### src/rtl/icache_responder.sv
// Direct-mapped read-only instruction cache: single-cycle hits, one 256-bit line fill per miss.
// Supports flush (fence.i) and provides saturating hit/miss counters.
module icache_responder #(
    parameter int NUM_SETS   = 8,
    parameter int LINE_BYTES = 32
) (
    input  logic         clk,
    input  logic         rst_n,
    input  logic         imem_read,
    input  logic [31:0]  imem_addr,
    output logic         imem_resp,
    output logic [31:0]  imem_data,
    input  logic         flush,
    output logic         pmem_read,
    output logic [31:0]  pmem_addr,
    input  logic         pmem_resp,
    input  logic [255:0] pmem_rdata,
    output logic [31:0]  perf_hits,
    output logic [31:0]  perf_misses
);

    localparam int OFFSET_W = $clog2(LINE_BYTES);
    localparam int INDEX_W  = $clog2(NUM_SETS);
    localparam int TAG_W    = 32 - OFFSET_W - INDEX_W;

    localparam logic [1:0] IDLE = 2'd0;
    localparam logic [1:0] FILL = 2'd1;
    localparam logic [1:0] RESP = 2'd2;

    logic [1:0]          state_q, state_d;
    logic [NUM_SETS-1:0] valid_q, valid_d;
    logic                resp_q, resp_d;
    logic [31:0]         rdata_q, rdata_d;
    logic                pmem_read_q, pmem_read_d;
    logic [31:0]         pmem_addr_q, pmem_addr_d;
    logic [31:0]         hits_q, hits_d;
    logic [31:0]         misses_q, misses_d;
    logic [31:2]         miss_addr_q, miss_addr_d;
    logic [31:0]         fill_word_q, fill_word_d;
    logic                flushed_q, flushed_d;

    logic [TAG_W-1:0]    tag_arr  [NUM_SETS];
    logic [255:0]        data_arr [NUM_SETS];

    logic [INDEX_W-1:0]  req_idx;
    logic [TAG_W-1:0]    req_tag;
    logic [2:0]          req_word;
    logic [INDEX_W-1:0]  fill_idx;
    logic [TAG_W-1:0]    fill_tag;
    logic [255:0]        line_rd;
    logic                hit;
    logic                install_en;
    logic                unused_addr_lsb;

    assign req_idx         = imem_addr[OFFSET_W +: INDEX_W];
    assign req_tag         = imem_addr[31 -: TAG_W];
    assign req_word        = imem_addr[4:2];
    assign fill_idx        = miss_addr_q[OFFSET_W +: INDEX_W];
    assign fill_tag        = miss_addr_q[31 -: TAG_W];
    assign line_rd         = data_arr[req_idx];
    assign hit             = valid_q[req_idx] && (tag_arr[req_idx] == req_tag);
    assign unused_addr_lsb = ^imem_addr[1:0];

    always_comb begin
        state_d     = state_q;
        valid_d     = valid_q;
        resp_d      = 1'b0;
        rdata_d     = rdata_q;
        pmem_read_d = pmem_read_q;
        pmem_addr_d = pmem_addr_q;
        hits_d      = hits_q;
        misses_d    = misses_q;
        miss_addr_d = miss_addr_q;
        fill_word_d = fill_word_q;
        flushed_d   = flushed_q;
        install_en  = 1'b0;

        case (state_q)
            IDLE: begin
                if (flush) valid_d = '0;
                // A request still high in the response cycle is the one just answered.
                if (imem_read && !resp_q) begin
                    if (hit && !flush) begin
                        resp_d  = 1'b1;
                        rdata_d = line_rd[{req_word, 5'b0} +: 32];
                        hits_d  = (hits_q == '1) ? hits_q : hits_q + 32'd1;
                    end else begin
                        state_d     = FILL;
                        pmem_read_d = 1'b1;
                        pmem_addr_d = {imem_addr[31:5], 5'b0};
                        misses_d    = (misses_q == '1) ? misses_q : misses_q + 32'd1;
                        miss_addr_d = imem_addr[31:2];
                        flushed_d   = 1'b0;
                    end
                end
            end
            FILL: begin
                if (flush) begin
                    valid_d   = '0;
                    flushed_d = 1'b1;
                end
                if (pmem_resp) begin
                    // A flush seen at any point during the fill leaves the new line invalid.
                    install_en        = 1'b1;
                    valid_d[fill_idx] = !(flushed_q || flush);
                    pmem_read_d       = 1'b0;
                    fill_word_d       = pmem_rdata[{miss_addr_q[4:2], 5'b0} +: 32];
                    state_d           = RESP;
                end
            end
            RESP: begin
                if (flush) valid_d = '0;
                if (imem_read && (imem_addr[31:5] == miss_addr_q[31:5])) begin
                    resp_d  = 1'b1;
                    rdata_d = fill_word_q;
                end
                state_d = IDLE;
            end
            default: state_d = IDLE;
        endcase
    end

    always_ff @(posedge clk or negedge rst_n) begin
        if (!rst_n) begin
            state_q     <= IDLE;
            valid_q     <= '0;
            resp_q      <= 1'b0;
            rdata_q     <= '0;
            pmem_read_q <= 1'b0;
            pmem_addr_q <= '0;
            hits_q      <= '0;
            misses_q    <= '0;
            miss_addr_q <= '0;
            fill_word_q <= '0;
            flushed_q   <= 1'b0;
        end else begin
            state_q     <= state_d;
            valid_q     <= valid_d;
            resp_q      <= resp_d;
            rdata_q     <= rdata_d;
            pmem_read_q <= pmem_read_d;
            pmem_addr_q <= pmem_addr_d;
            hits_q      <= hits_d;
            misses_q    <= misses_d;
            miss_addr_q <= miss_addr_d;
            fill_word_q <= fill_word_d;
            flushed_q   <= flushed_d;
        end
    end

    // Tag and data arrays carry no reset; valid bits alone qualify them.
    always_ff @(posedge clk) begin
        if (install_en) begin
            tag_arr[fill_idx]  <= fill_tag;
            data_arr[fill_idx] <= pmem_rdata;
        end
    end

    assign imem_resp   = resp_q;
    assign imem_data   = rdata_q;
    assign pmem_read   = pmem_read_q;
    assign pmem_addr   = pmem_addr_q;
    assign perf_hits   = hits_q;
    assign perf_misses = misses_q;

endmodule

### config.mk
export PLATFORM = ihp-sg13g2
export DESIGN_NAME = icache_responder
export DESIGN_NICKNAME = d
export VERILOG_FILES = /design/src/rtl/icache_responder.sv
export SDC_FILE = /design/constraint.sdc
export NUM_CORES = 2
export LEC_CHECK = 0
export BUFFER_PORTS_ARGS = -buffer_cell sg13g2_buf_2
export CORE_UTILIZATION = 50
export DETAILED_ROUTE_END_ITERATION = 10
export PLACE_DENSITY = 0.72
export SETUP_SLACK_MARGIN = 0.15
export SYNTH_ARGS = -nofsm -noshare
export SYNTH_HDL_FRONTEND = slang
export SYNTH_SLANG_ARGS = --single-unit
export TNS_END_PERCENT = 20
### constraint.sdc
create_clock -name clk -period 2.3 [get_ports clk]
set_input_delay 0.46 -clock clk [delete_from_list [all_inputs] [get_ports clk]]
set_output_delay 0.46 -clock clk [all_outputs]
set_load 0.02 [all_outputs]
### ihp-sg13g2_excerpts/config.mk
# From ihp-sg13g2/config.mk (excerpt)
# A value set with ?= is a default, which the design's own settings replace.
export DONT_USE_CELLS += \
sg13g2_lgcp_1 \
sg13g2_sighold \
sg13g2_slgcp_1 \
sg13g2_dfrbp_2
export IO_PLACER_V ?= Metal2
export IO_PLACER_H ?= Metal3
export MIN_ROUTING_LAYER    ?= Metal2
export MAX_ROUTING_LAYER    ?= Metal5
### ihp-sg13g2_excerpts/tech.lef
# From ihp-sg13g2/lef/sg13g2_tech.lef (excerpt)
LAYER Metal1
  TYPE ROUTING ;
  DIRECTION HORIZONTAL ;
  PITCH 0.42 ;
  WIDTH 0.16 ;
END Metal1
LAYER Metal2
  TYPE ROUTING ;
  DIRECTION VERTICAL ;
  PITCH 0.48 ;
  WIDTH 0.20 ;
END Metal2
LAYER Metal3
  TYPE ROUTING ;
  DIRECTION HORIZONTAL ;
  PITCH 0.42 ;
  WIDTH 0.20 ;
END Metal3
LAYER Metal4
  TYPE ROUTING ;
  DIRECTION VERTICAL ;
  PITCH 0.48 ;
  WIDTH 0.20 ;
END Metal4
LAYER Metal5
  TYPE ROUTING ;
  DIRECTION HORIZONTAL ;
  PITCH 0.42 ;
  WIDTH 0.20 ;
END Metal5
# From ihp-sg13g2/lef/sg13g2_stdcell.lef (excerpt)
SITE CoreSite
  CLASS CORE ;
  SIZE 0.48 BY 3.78 ;
END CoreSite
### ihp-sg13g2_excerpts/setRC.tcl
# From ihp-sg13g2/setRC.tcl (excerpt)
# kohm/um and pF/um, for estimates until the routed wires are extracted.
set_layer_rc -layer Metal2 -resistance 2.53519E-03 -capacitance 1.69121E-04
set_layer_rc -layer Metal3 -resistance 1.54329E-03 -capacitance 1.82832E-04
set_layer_rc -layer Metal4 -resistance 6.31424E-04 -capacitance 1.66454E-04
set_layer_rc -layer Metal5 -resistance 6.84051E-04 -capacitance 8.57431E-05
set_wire_rc -signal -resistance 2.07259E-03 -capacitance 1.73072E-04
set_wire_rc -clock -resistance 2.48603E-03 -capacitance 1.44812E-04
### ihp-sg13g2_excerpts/cells.lib
/* An excerpt, not the whole library; the values are those that the flow read. Cells: for some kinds
   of gate, the type with the most total area after synthesis. Some cells of the worst setup path
   after layout are included. Some of that path's arcs have their delay table, in full. Further
   tables are examples, with their first few index points only. Everything else is left out. */
/* ihp-sg13g2/lib/sg13g2_stdcell_typ_1p20V_25C.lib */
library (sg13g2_stdcell_typ_1p20V_25C) {
  delay_model : table_lookup;
  capacitive_load_unit (1,pf);
  leakage_power_unit : "1pW";
  time_unit : "1ns";
  voltage_unit : "1V";
  input_threshold_pct_fall : 50;
  input_threshold_pct_rise : 50;
  nom_temperature : 25;
  nom_voltage : 1.2;
  output_threshold_pct_fall : 50;
  output_threshold_pct_rise : 50;
  slew_lower_threshold_pct_fall : 20;
  slew_lower_threshold_pct_rise : 20;
  slew_upper_threshold_pct_fall : 80;
  slew_upper_threshold_pct_rise : 80;
  operating_conditions (sg13g2_stdcell_typ_1p20V_25C) {
    process : 1;
    temperature : 25;
    voltage : 1.2;
  }
  power_lut_template (POWER_7x7ds1) {
    variable_1 : input_transition_time;
    variable_2 : total_output_net_capacitance;
  }
  lu_table_template (TIMING_DELAY_7x7ds1) {
    variable_1 : input_net_transition;
    variable_2 : total_output_net_capacitance;
  }
  power_lut_template (passive_POWER_7x1ds1) {
    variable_1 : input_transition_time;
  }
  cell (sg13g2_buf_1) {
    area : 7.2576;
    cell_leakage_power : 110.317;
    pin (X) {
      direction : "output";
      function : "A";
    }
    pin (A) {
      direction : "input";
      capacitance : 0.00226339;
    }
  }
  cell (sg13g2_buf_2) {
    area : 9.072;
    pin (X) {
      direction : "output";
      function : "A";
      timing () {
        related_pin : "A";
        timing_sense : positive_unate;
        timing_type : combinational;
        cell_rise (TIMING_DELAY_7x7ds1) {
          index_1 ("0.0186, 0.0966, 0.174, 0.3294, 0.6408, 1.263, 2.5074");
          index_2 ("0.001, 0.0468, 0.078, 0.1296, 0.216, 0.36, 0.6");
          values ( \
            "0.0560683, 0.126202, 0.169967, 0.241918, 0.362315, 0.562233, 0.895548", \
            "0.0935084, 0.164723, 0.20844, 0.280341, 0.400506, 0.601202, 0.934418", \
            "0.117733, 0.190429, 0.234213, 0.306203, 0.42641, 0.626761, 0.960431", \
            "0.152792, 0.229717, 0.272788, 0.344359, 0.46425, 0.664215, 0.997503", \
            "0.200937, 0.287749, 0.330368, 0.401223, 0.520785, 0.719891, 1.05289", \
            "0.26609, 0.368462, 0.411913, 0.48229, 0.601108, 0.800279, 1.13212", \
            "0.354724, 0.48041, 0.528316, 0.600564, 0.719995, 0.917843, 1.24889" \
          );
        }
      }
    }
    pin (A) {
      direction : "input";
      capacitance : 0.00261926;
    }
  }
  cell (sg13g2_dfrbpq_1) {
    area : 48.9888;
    cell_leakage_power : 510.516;
    pin (Q) {
      direction : "output";
      function : "IQ";
    }
    pin (CLK) {
      direction : "input";
      capacitance : 0.00276968;
      internal_power () {
        rise_power (passive_POWER_7x1ds1) {
          index_1 ("0.0186, 0.0966, 0.174");
          values ( \
            "0.0110468, 0.0106605, 0.0106869" \
          );
        }
      }
    }
    pin (D) {
      direction : "input";
      capacitance : 0.00141962;
    }
    pin (RESET_B) {
      direction : "input";
      capacitance : 0.00508666;
    }
    ff (IQ,IQN) {
      clear : "RESET_B'";
      clocked_on : "CLK";
      next_state : "D";
    }
  }
  cell (sg13g2_mux2_1) {
    area : 18.144;
    cell_leakage_power : 246.339;
    pin (X) {
      direction : "output";
      function : "(!S*A0)+(S*A1)";
      timing () {
        related_pin : "A1";
        timing_sense : positive_unate;
        timing_type : combinational;
        cell_fall (TIMING_DELAY_7x7ds1) {
          index_1 ("0.0186, 0.0966, 0.174, 0.3294, 0.6408, 1.263, 2.5074");
          index_2 ("0.001, 0.0234, 0.039, 0.0648, 0.108, 0.18, 0.3");
          values ( \
            "0.0969935, 0.171768, 0.209285, 0.267736, 0.364094, 0.52397, 0.790293", \
            "0.128675, 0.204437, 0.242149, 0.300674, 0.397011, 0.557194, 0.823168", \
            "0.152699, 0.230586, 0.268573, 0.327502, 0.423945, 0.58401, 0.850178", \
            "0.188545, 0.271794, 0.310339, 0.370033, 0.467021, 0.627078, 0.893433", \
            "0.239042, 0.332715, 0.372456, 0.432614, 0.529993, 0.690466, 0.957403", \
            "0.306832, 0.41617, 0.459313, 0.521213, 0.618894, 0.779639, 1.04617", \
            "0.400154, 0.532625, 0.581955, 0.649399, 0.748703, 0.910653, 1.17651" \
          );
        }
      }
      internal_power () {
        related_pin : "S";
        rise_power (POWER_7x7ds1) {
          index_1 ("0.0186, 0.0966");
          index_2 ("0.001, 0.0234, 0.039");
          values ( \
            "0.00907677, 0.00945737, 0.00948487", \
            "0.00898543, 0.00934673, 0.00940513" \
          );
        }
      }
    }
    pin (A0) {
      direction : "input";
      capacitance : 0.00278055;
    }
    pin (A1) {
      direction : "input";
      capacitance : 0.00288461;
    }
    pin (S) {
      direction : "input";
      capacitance : 0.00505031;
    }
  }
  cell (sg13g2_mux4_1) {
    area : 38.1024;
    pin (X) {
      direction : "output";
      function : "(A0*(!S0*!S1))+(A1*(S0*!S1))+(A2*(!S0*S1))+(A3*(S0*S1))";
      timing () {
        related_pin : "A3";
        timing_sense : positive_unate;
        timing_type : combinational;
        cell_fall (TIMING_DELAY_7x7ds1) {
          index_1 ("0.0186, 0.0966, 0.174, 0.3294, 0.6408, 1.263, 2.5074");
          index_2 ("0.001, 0.0234, 0.039, 0.0648, 0.108, 0.18, 0.3");
          values ( \
            "0.171646, 0.252591, 0.292632, 0.35304, 0.450289, 0.609899, 0.875172", \
            "0.202228, 0.283032, 0.323331, 0.383775, 0.480932, 0.640871, 0.905893", \
            "0.227146, 0.308496, 0.348614, 0.409296, 0.506531, 0.666243, 0.931639", \
            "0.267934, 0.351823, 0.392339, 0.453465, 0.551104, 0.710953, 0.976282", \
            "0.329568, 0.418673, 0.460433, 0.522594, 0.620875, 0.781179, 1.04643", \
            "0.412592, 0.512076, 0.556659, 0.621203, 0.719968, 0.880527, 1.14614", \
            "0.519973, 0.63789, 0.687234, 0.755539, 0.857572, 1.0203, 1.2863" \
          );
        }
      }
    }
    pin (A0) {
      direction : "input";
      capacitance : 0.0027824;
    }
    pin (A1) {
      direction : "input";
      capacitance : 0.00275974;
    }
    pin (A2) {
      direction : "input";
      capacitance : 0.00278105;
    }
    pin (A3) {
      direction : "input";
      capacitance : 0.00284281;
    }
    pin (S0) {
      direction : "input";
      capacitance : 0.00824878;
    }
    pin (S1) {
      direction : "input";
      capacitance : 0.00501805;
    }
  }
}
Cells and area after synthesis, for the excerpt's cell types
- cells by type (library cell ; count ; area (µm²)):
    dfrbpq_1 ; 2411 ; 118112.0
    mux2_1 ; 2401 ; 43563.7
    mux4_1 ; 705 ; 26862.2
    buf_1 ; 426 ; 3091.7
    buf_2 ; 233 ; 2113.8
    other types (34) ; 1028 ; 11629.8
    total ; 7204 ; 205373.3

Cell delays on the worst setup path of the routed design
Loads are pin plus wire capacitance. Wire resistance can move a delay away from a plain table lookup.
- path type: in2reg
- input arrival: 0.4600 ns
- arc by arc (library cell ; pins ; edges ; wire delay to the input (ns) ; input transition (ns) ; fanout ; load (pF) ; arc delay (ns) ; arrival at the output (ns)):
    buf_2 ; A -> X ; rise -> rise ; 0.0001 ; 0.0001 ; 4 ; 0.0470 ; 0.1160 ; 0.5761
    buf_8 ; A -> X ; rise -> rise ; 0.0026 ; 0.1026 ; 8 ; 0.0709 ; 0.1224 ; 0.7011
    buf_1 ; A -> X ; rise -> rise ; 0.0013 ; 0.0497 ; 4 ; 0.0353 ; 0.1618 ; 0.8642
    buf_2 ; A -> X ; rise -> rise ; 0.0004 ; 0.1493 ; 7 ; 0.0688 ; 0.2121 ; 1.0767
    buf_2 ; A -> X ; rise -> rise ; 0.0028 ; 0.1470 ; 8 ; 0.0580 ; 0.1956 ; 1.2751
    buf_2 ; A -> X ; rise -> rise ; 0.0030 ; 0.1250 ; 7 ; 0.0569 ; 0.1874 ; 1.4656
    buf_1 ; A -> X ; rise -> rise ; 0.0015 ; 0.1229 ; 8 ; 0.0583 ; 0.2533 ; 1.7204
    mux4_1 ; S1 -> X ; rise -> fall ; 0.0011 ; 0.2415 ; 1 ; 0.0074 ; 0.1988 ; 1.9203
    mux4_1 ; A2 -> X ; fall -> fall ; 0.0001 ; 0.0522 ; 1 ; 0.0092 ; 0.2131 ; 2.1335
    mux4_1 ; A3 -> X ; fall -> fall ; 0.0001 ; 0.0604 ; 1 ; 0.0124 ; 0.2292 ; 2.3627
    mux2_1 ; A1 -> X ; fall -> fall ; 0.0002 ; 0.0676 ; 1 ; 0.0062 ; 0.1343 ; 2.4973
    mux2_1 ; A1 -> X ; fall -> fall ; 0.0001 ; 0.0446 ; 1 ; 0.0028 ; 0.1136 ; 2.6109
- arrival: 2.6109 ns
- data required time: 2.6422 ns
- setup slack: 0.0313 ns

==> run summary <==
Slew @ Worst Pin: 0.528 ns
P_leak: 12100 nW
Layout area overhead: 20.4%
setup_tns: 0 ns
Mapped Cells: 7204
clock skew: 0.0129 ns
yosys warns: 1
layout cell share with drive strength beyond 1: 12.5%
I/O Buffers: 415
# IOs: 423
drt first pass iters: 5
CP cell instances: buf_2, buf_8, buf_1, buf_2, buf_2, buf_2, buf_1, mux4_1, mux4_1, mux4_1, mux2_1, mux2_1
flop and latch count out of synthesis: 2411
status: complete, but fails checks
die width: 676 um
most frequent cell after synthesis: dfrbpq_1
Clock Path Buffers: 4
period utilization: 98.6%
remaining global-route overflow: 0
CTS clock-pin slew for the worst setup and hold paths: 0.03 ns
Hold-fix buffers, CTS: 0
CP startpoint kind: input pin
Power Dens Cells: 624 nW/um^2
max cap viols: 0
Metal4 WL post-DR: 9540 um
Initial Util: 50.2%
HP Class: in -> reg
Die Ht: 676 um
Primary FF master, synth: dfrbpq_1
via count: 66900
Crit path top cell by count: buf_2
Antenna Nets Post-Route: 0
Tap Cells: 0
slowest CP cell: buf_1
minimum clock period: 2.27 ns
final hold violations: 0
FF-to-FF path depth: 15
GRT Overall Usage: 12.0%
critical path fanouts, max: 8
FF-to-FF End: imem_data[10]$_DFFE_PN0P_
RSZ-0062 raised after global routing: yes
post-DR vias/cell: 6.27
Pwr Total: 154 mW
critical path buffer and inverter count: 7
clk sinks: 2411
maximum vdd drop: 0.0123 V
final core occ: 60.5%
Post-Place Cells: 10300
RR Startpoint: tag_arr[6][3]$_DFFE_PP_
critical path arrival: 2.61 ns
drt drc: 0
failing checks: max-fanout violations
final non-filler cell area: 247000 um^2
Yosys top cell area share: 57.5%
Slew HR: 78.9%
Yosys cell types: 39
worst hold stages: 2
Min-Delay Endpoint: state_q[0]$_DFFE_PN0P_
routability cong.: 0.588
Hold Path Origin: pmem_resp
Final Non-Filler Cells: 10700
largest net degree at the start of global routing: 17
Clk Latency, worst-skew pair: 0.47 ns
first-pass GRT wire length: 627000 um
initial antenna violation count: 19
Final setup viols: 0
H-tree depth: 6
Worst Setup End Kind: flop
CTS tree: built
initial DRC count: 3334
vias in the first global route: 72700
number of CTS-inserted buffers: 383
# nets final: 10900
Crit path max-delay family: buffers and inverters
worst path required time: 2.64 ns
num rows: 169
Crit Path Category: in -> reg
r2r setup slk: 0.21 ns
Synth top cells by count: dfrbpq_1, mux2_1, mux4_1, buf_1, buf_2
Synth area leader: dfrbpq_1
dpl hpwl: 339000 um
syn_area_per_cell: 28.5 um^2
Mapped Area: 205000 um^2
wirelength, routed: 438000 um
Core Area: 409000 um^2
post-synthesis sequential area ratio: 57.5%
Placed Area: 229000 um^2
Total Die Area: 457000 um^2
Metal2 WL: 229000 um
root buf cell: buf_16
final slew viol count: 0
max-fanout violation count: 1
Largest stage delay, worst path: 0.25 ns
Fillers: 18700
Metal3 Wirelength: 200000 um
uppermost routed layer: Metal5
Fmax: 441 MHz
routed len/inst: 41.1 um
dominant cells by area after synthesis: dfrbpq_1, mux2_1, mux4_1
[placed cells by master, fill, tap and decap left out, types with 45 or more instances in the layout]
master | netlist | layout
buf_1 | 426 | 778
buf_2 | 233 | 701
nand2b_1 | 79 | 78
buf_4 | 160 | 86
mux4_1 | 705 | 705
dfrbpq_1 | 2411 | 2409
nand2_1 | 102 | 102
xnor2_1 | 72 | 72
nor2_1 | 45 | 45
a21oi_1 | 76 | 75
mux2_1 | 2401 | 2401
tiehi | 1 | 2240
buf_8 | 33 | 109
o21ai_1 | 129 | 129
buf_16 | 10 | 408
[per-layer routing]
metal,GRT usage (%),vias up
Metal1,-,33900
Metal3,19.9,981
Metal4,0.494,34
Metal2,28.1,32000
Metal5,0,-
[worst register-to-register path, delay by kind of cell (launching register included)]
kind	cells	stage delay [ns]
buffers and inverters	6	0.58
AND/OR/NAND/NOR	4	0.57
multiplexers	3	0.48
flip-flops	1	0.19
AO/OA/AOI/OAI	1	0.08
XOR/XNOR	1	0.07
[how the worst max path moves through the flow]
stage                                  startpoint  depth (start not counted)                           to  slack, ns
after floorplan                      imem_addr[7]                         12    imem_data[10]$_DFFE_PN0P_       0.15
after global placement               imem_addr[6]                         15   miss_addr_q[6]$_DFFE_PN0P_      -0.52
after global routing      tag_arr[1][0]$_DFFE_PP_                         14    imem_data[20]$_DFFE_PN0P_       0.06
final                                imem_addr[5]                         12    imem_data[10]$_DFFE_PN0P_       0.03
after CTS                            imem_addr[7]                         16  perf_misses[30]$_DFFE_PN0P_       0.15
after detailed placement             imem_addr[5]                         15    perf_hits[13]$_DFFE_PN0P_      -0.52
[report_power, final]
part | internal, mW | switching [mW]
Clock | 25.4 | 12.9
Sequential | 81.6 | 6.72
Combinational | 17.6 | 9.99
[cell families (layout without fill, tap and decap cells)]
| group | Yosys count | in the layout | share of synthesized area (%) |
|---|---|---|---|
| and+or+nand+nor | 426 | 426 | 1.88 |
| muxes | 3106 | 3106 | 34.3 |
| xor gates and xnor gates | 107 | 107 | 0.756 |
| other | 2 | 2248 | 0.00707 |
| AOI/OAI and AO/OA | 246 | 246 | 1.17 |
| buffers and inverters | 906 | 2126 | 4.39 |
| DFF | 2411 | 2411 | 57.5 |
[stage by stage]
step           setup WS (ns)  hold slack, ns
3_3_place_gp          -0.523           0.271
3_5_place_dp          -0.521           0.276
2_1_floorplan          0.148           0.260
5_1_grt               0.0607          0.0497
4_1_cts                0.149          0.0334
6_report              0.0313           0.190
[state kept, by name (all words and copies together) (netlist names)]
signal	cells
tag_arr	192
state_q	2
pmem_read	1
miss_addr_q	30
imem_resp	1
imem_data	32
valid_q	8
fill_word_q	32
perf_hits	32
perf_misses	32
flushed_q	1
data_arr	2048
[cell type report]
| type | instances | area, um^2 | area share [%] |
|---|---|---|---|
| clock buffers | 402 | 18200 | 7.37 |
| diodes | 3 | 16.3 | 0.00660 |
| tie cells | 2245 | 16300 | 6.59 |
| multi-input cells | 3885 | 78300 | 31.7 |
| repair buffers | 1680 | 16100 | 6.51 |
| inverters | 44 | 249 | 0.101 |
| flip-flops and latches | 2411 | 118000 | 47.8 |
[repair_timing]
item | CTS | global route
setup buffers | 1 | 5
resized for setup | 10 | 11
pin swaps | 5 | 2
setup endpoints to repair | 98 | 89
No activity file was read; power rests on OpenSTA's default activity.
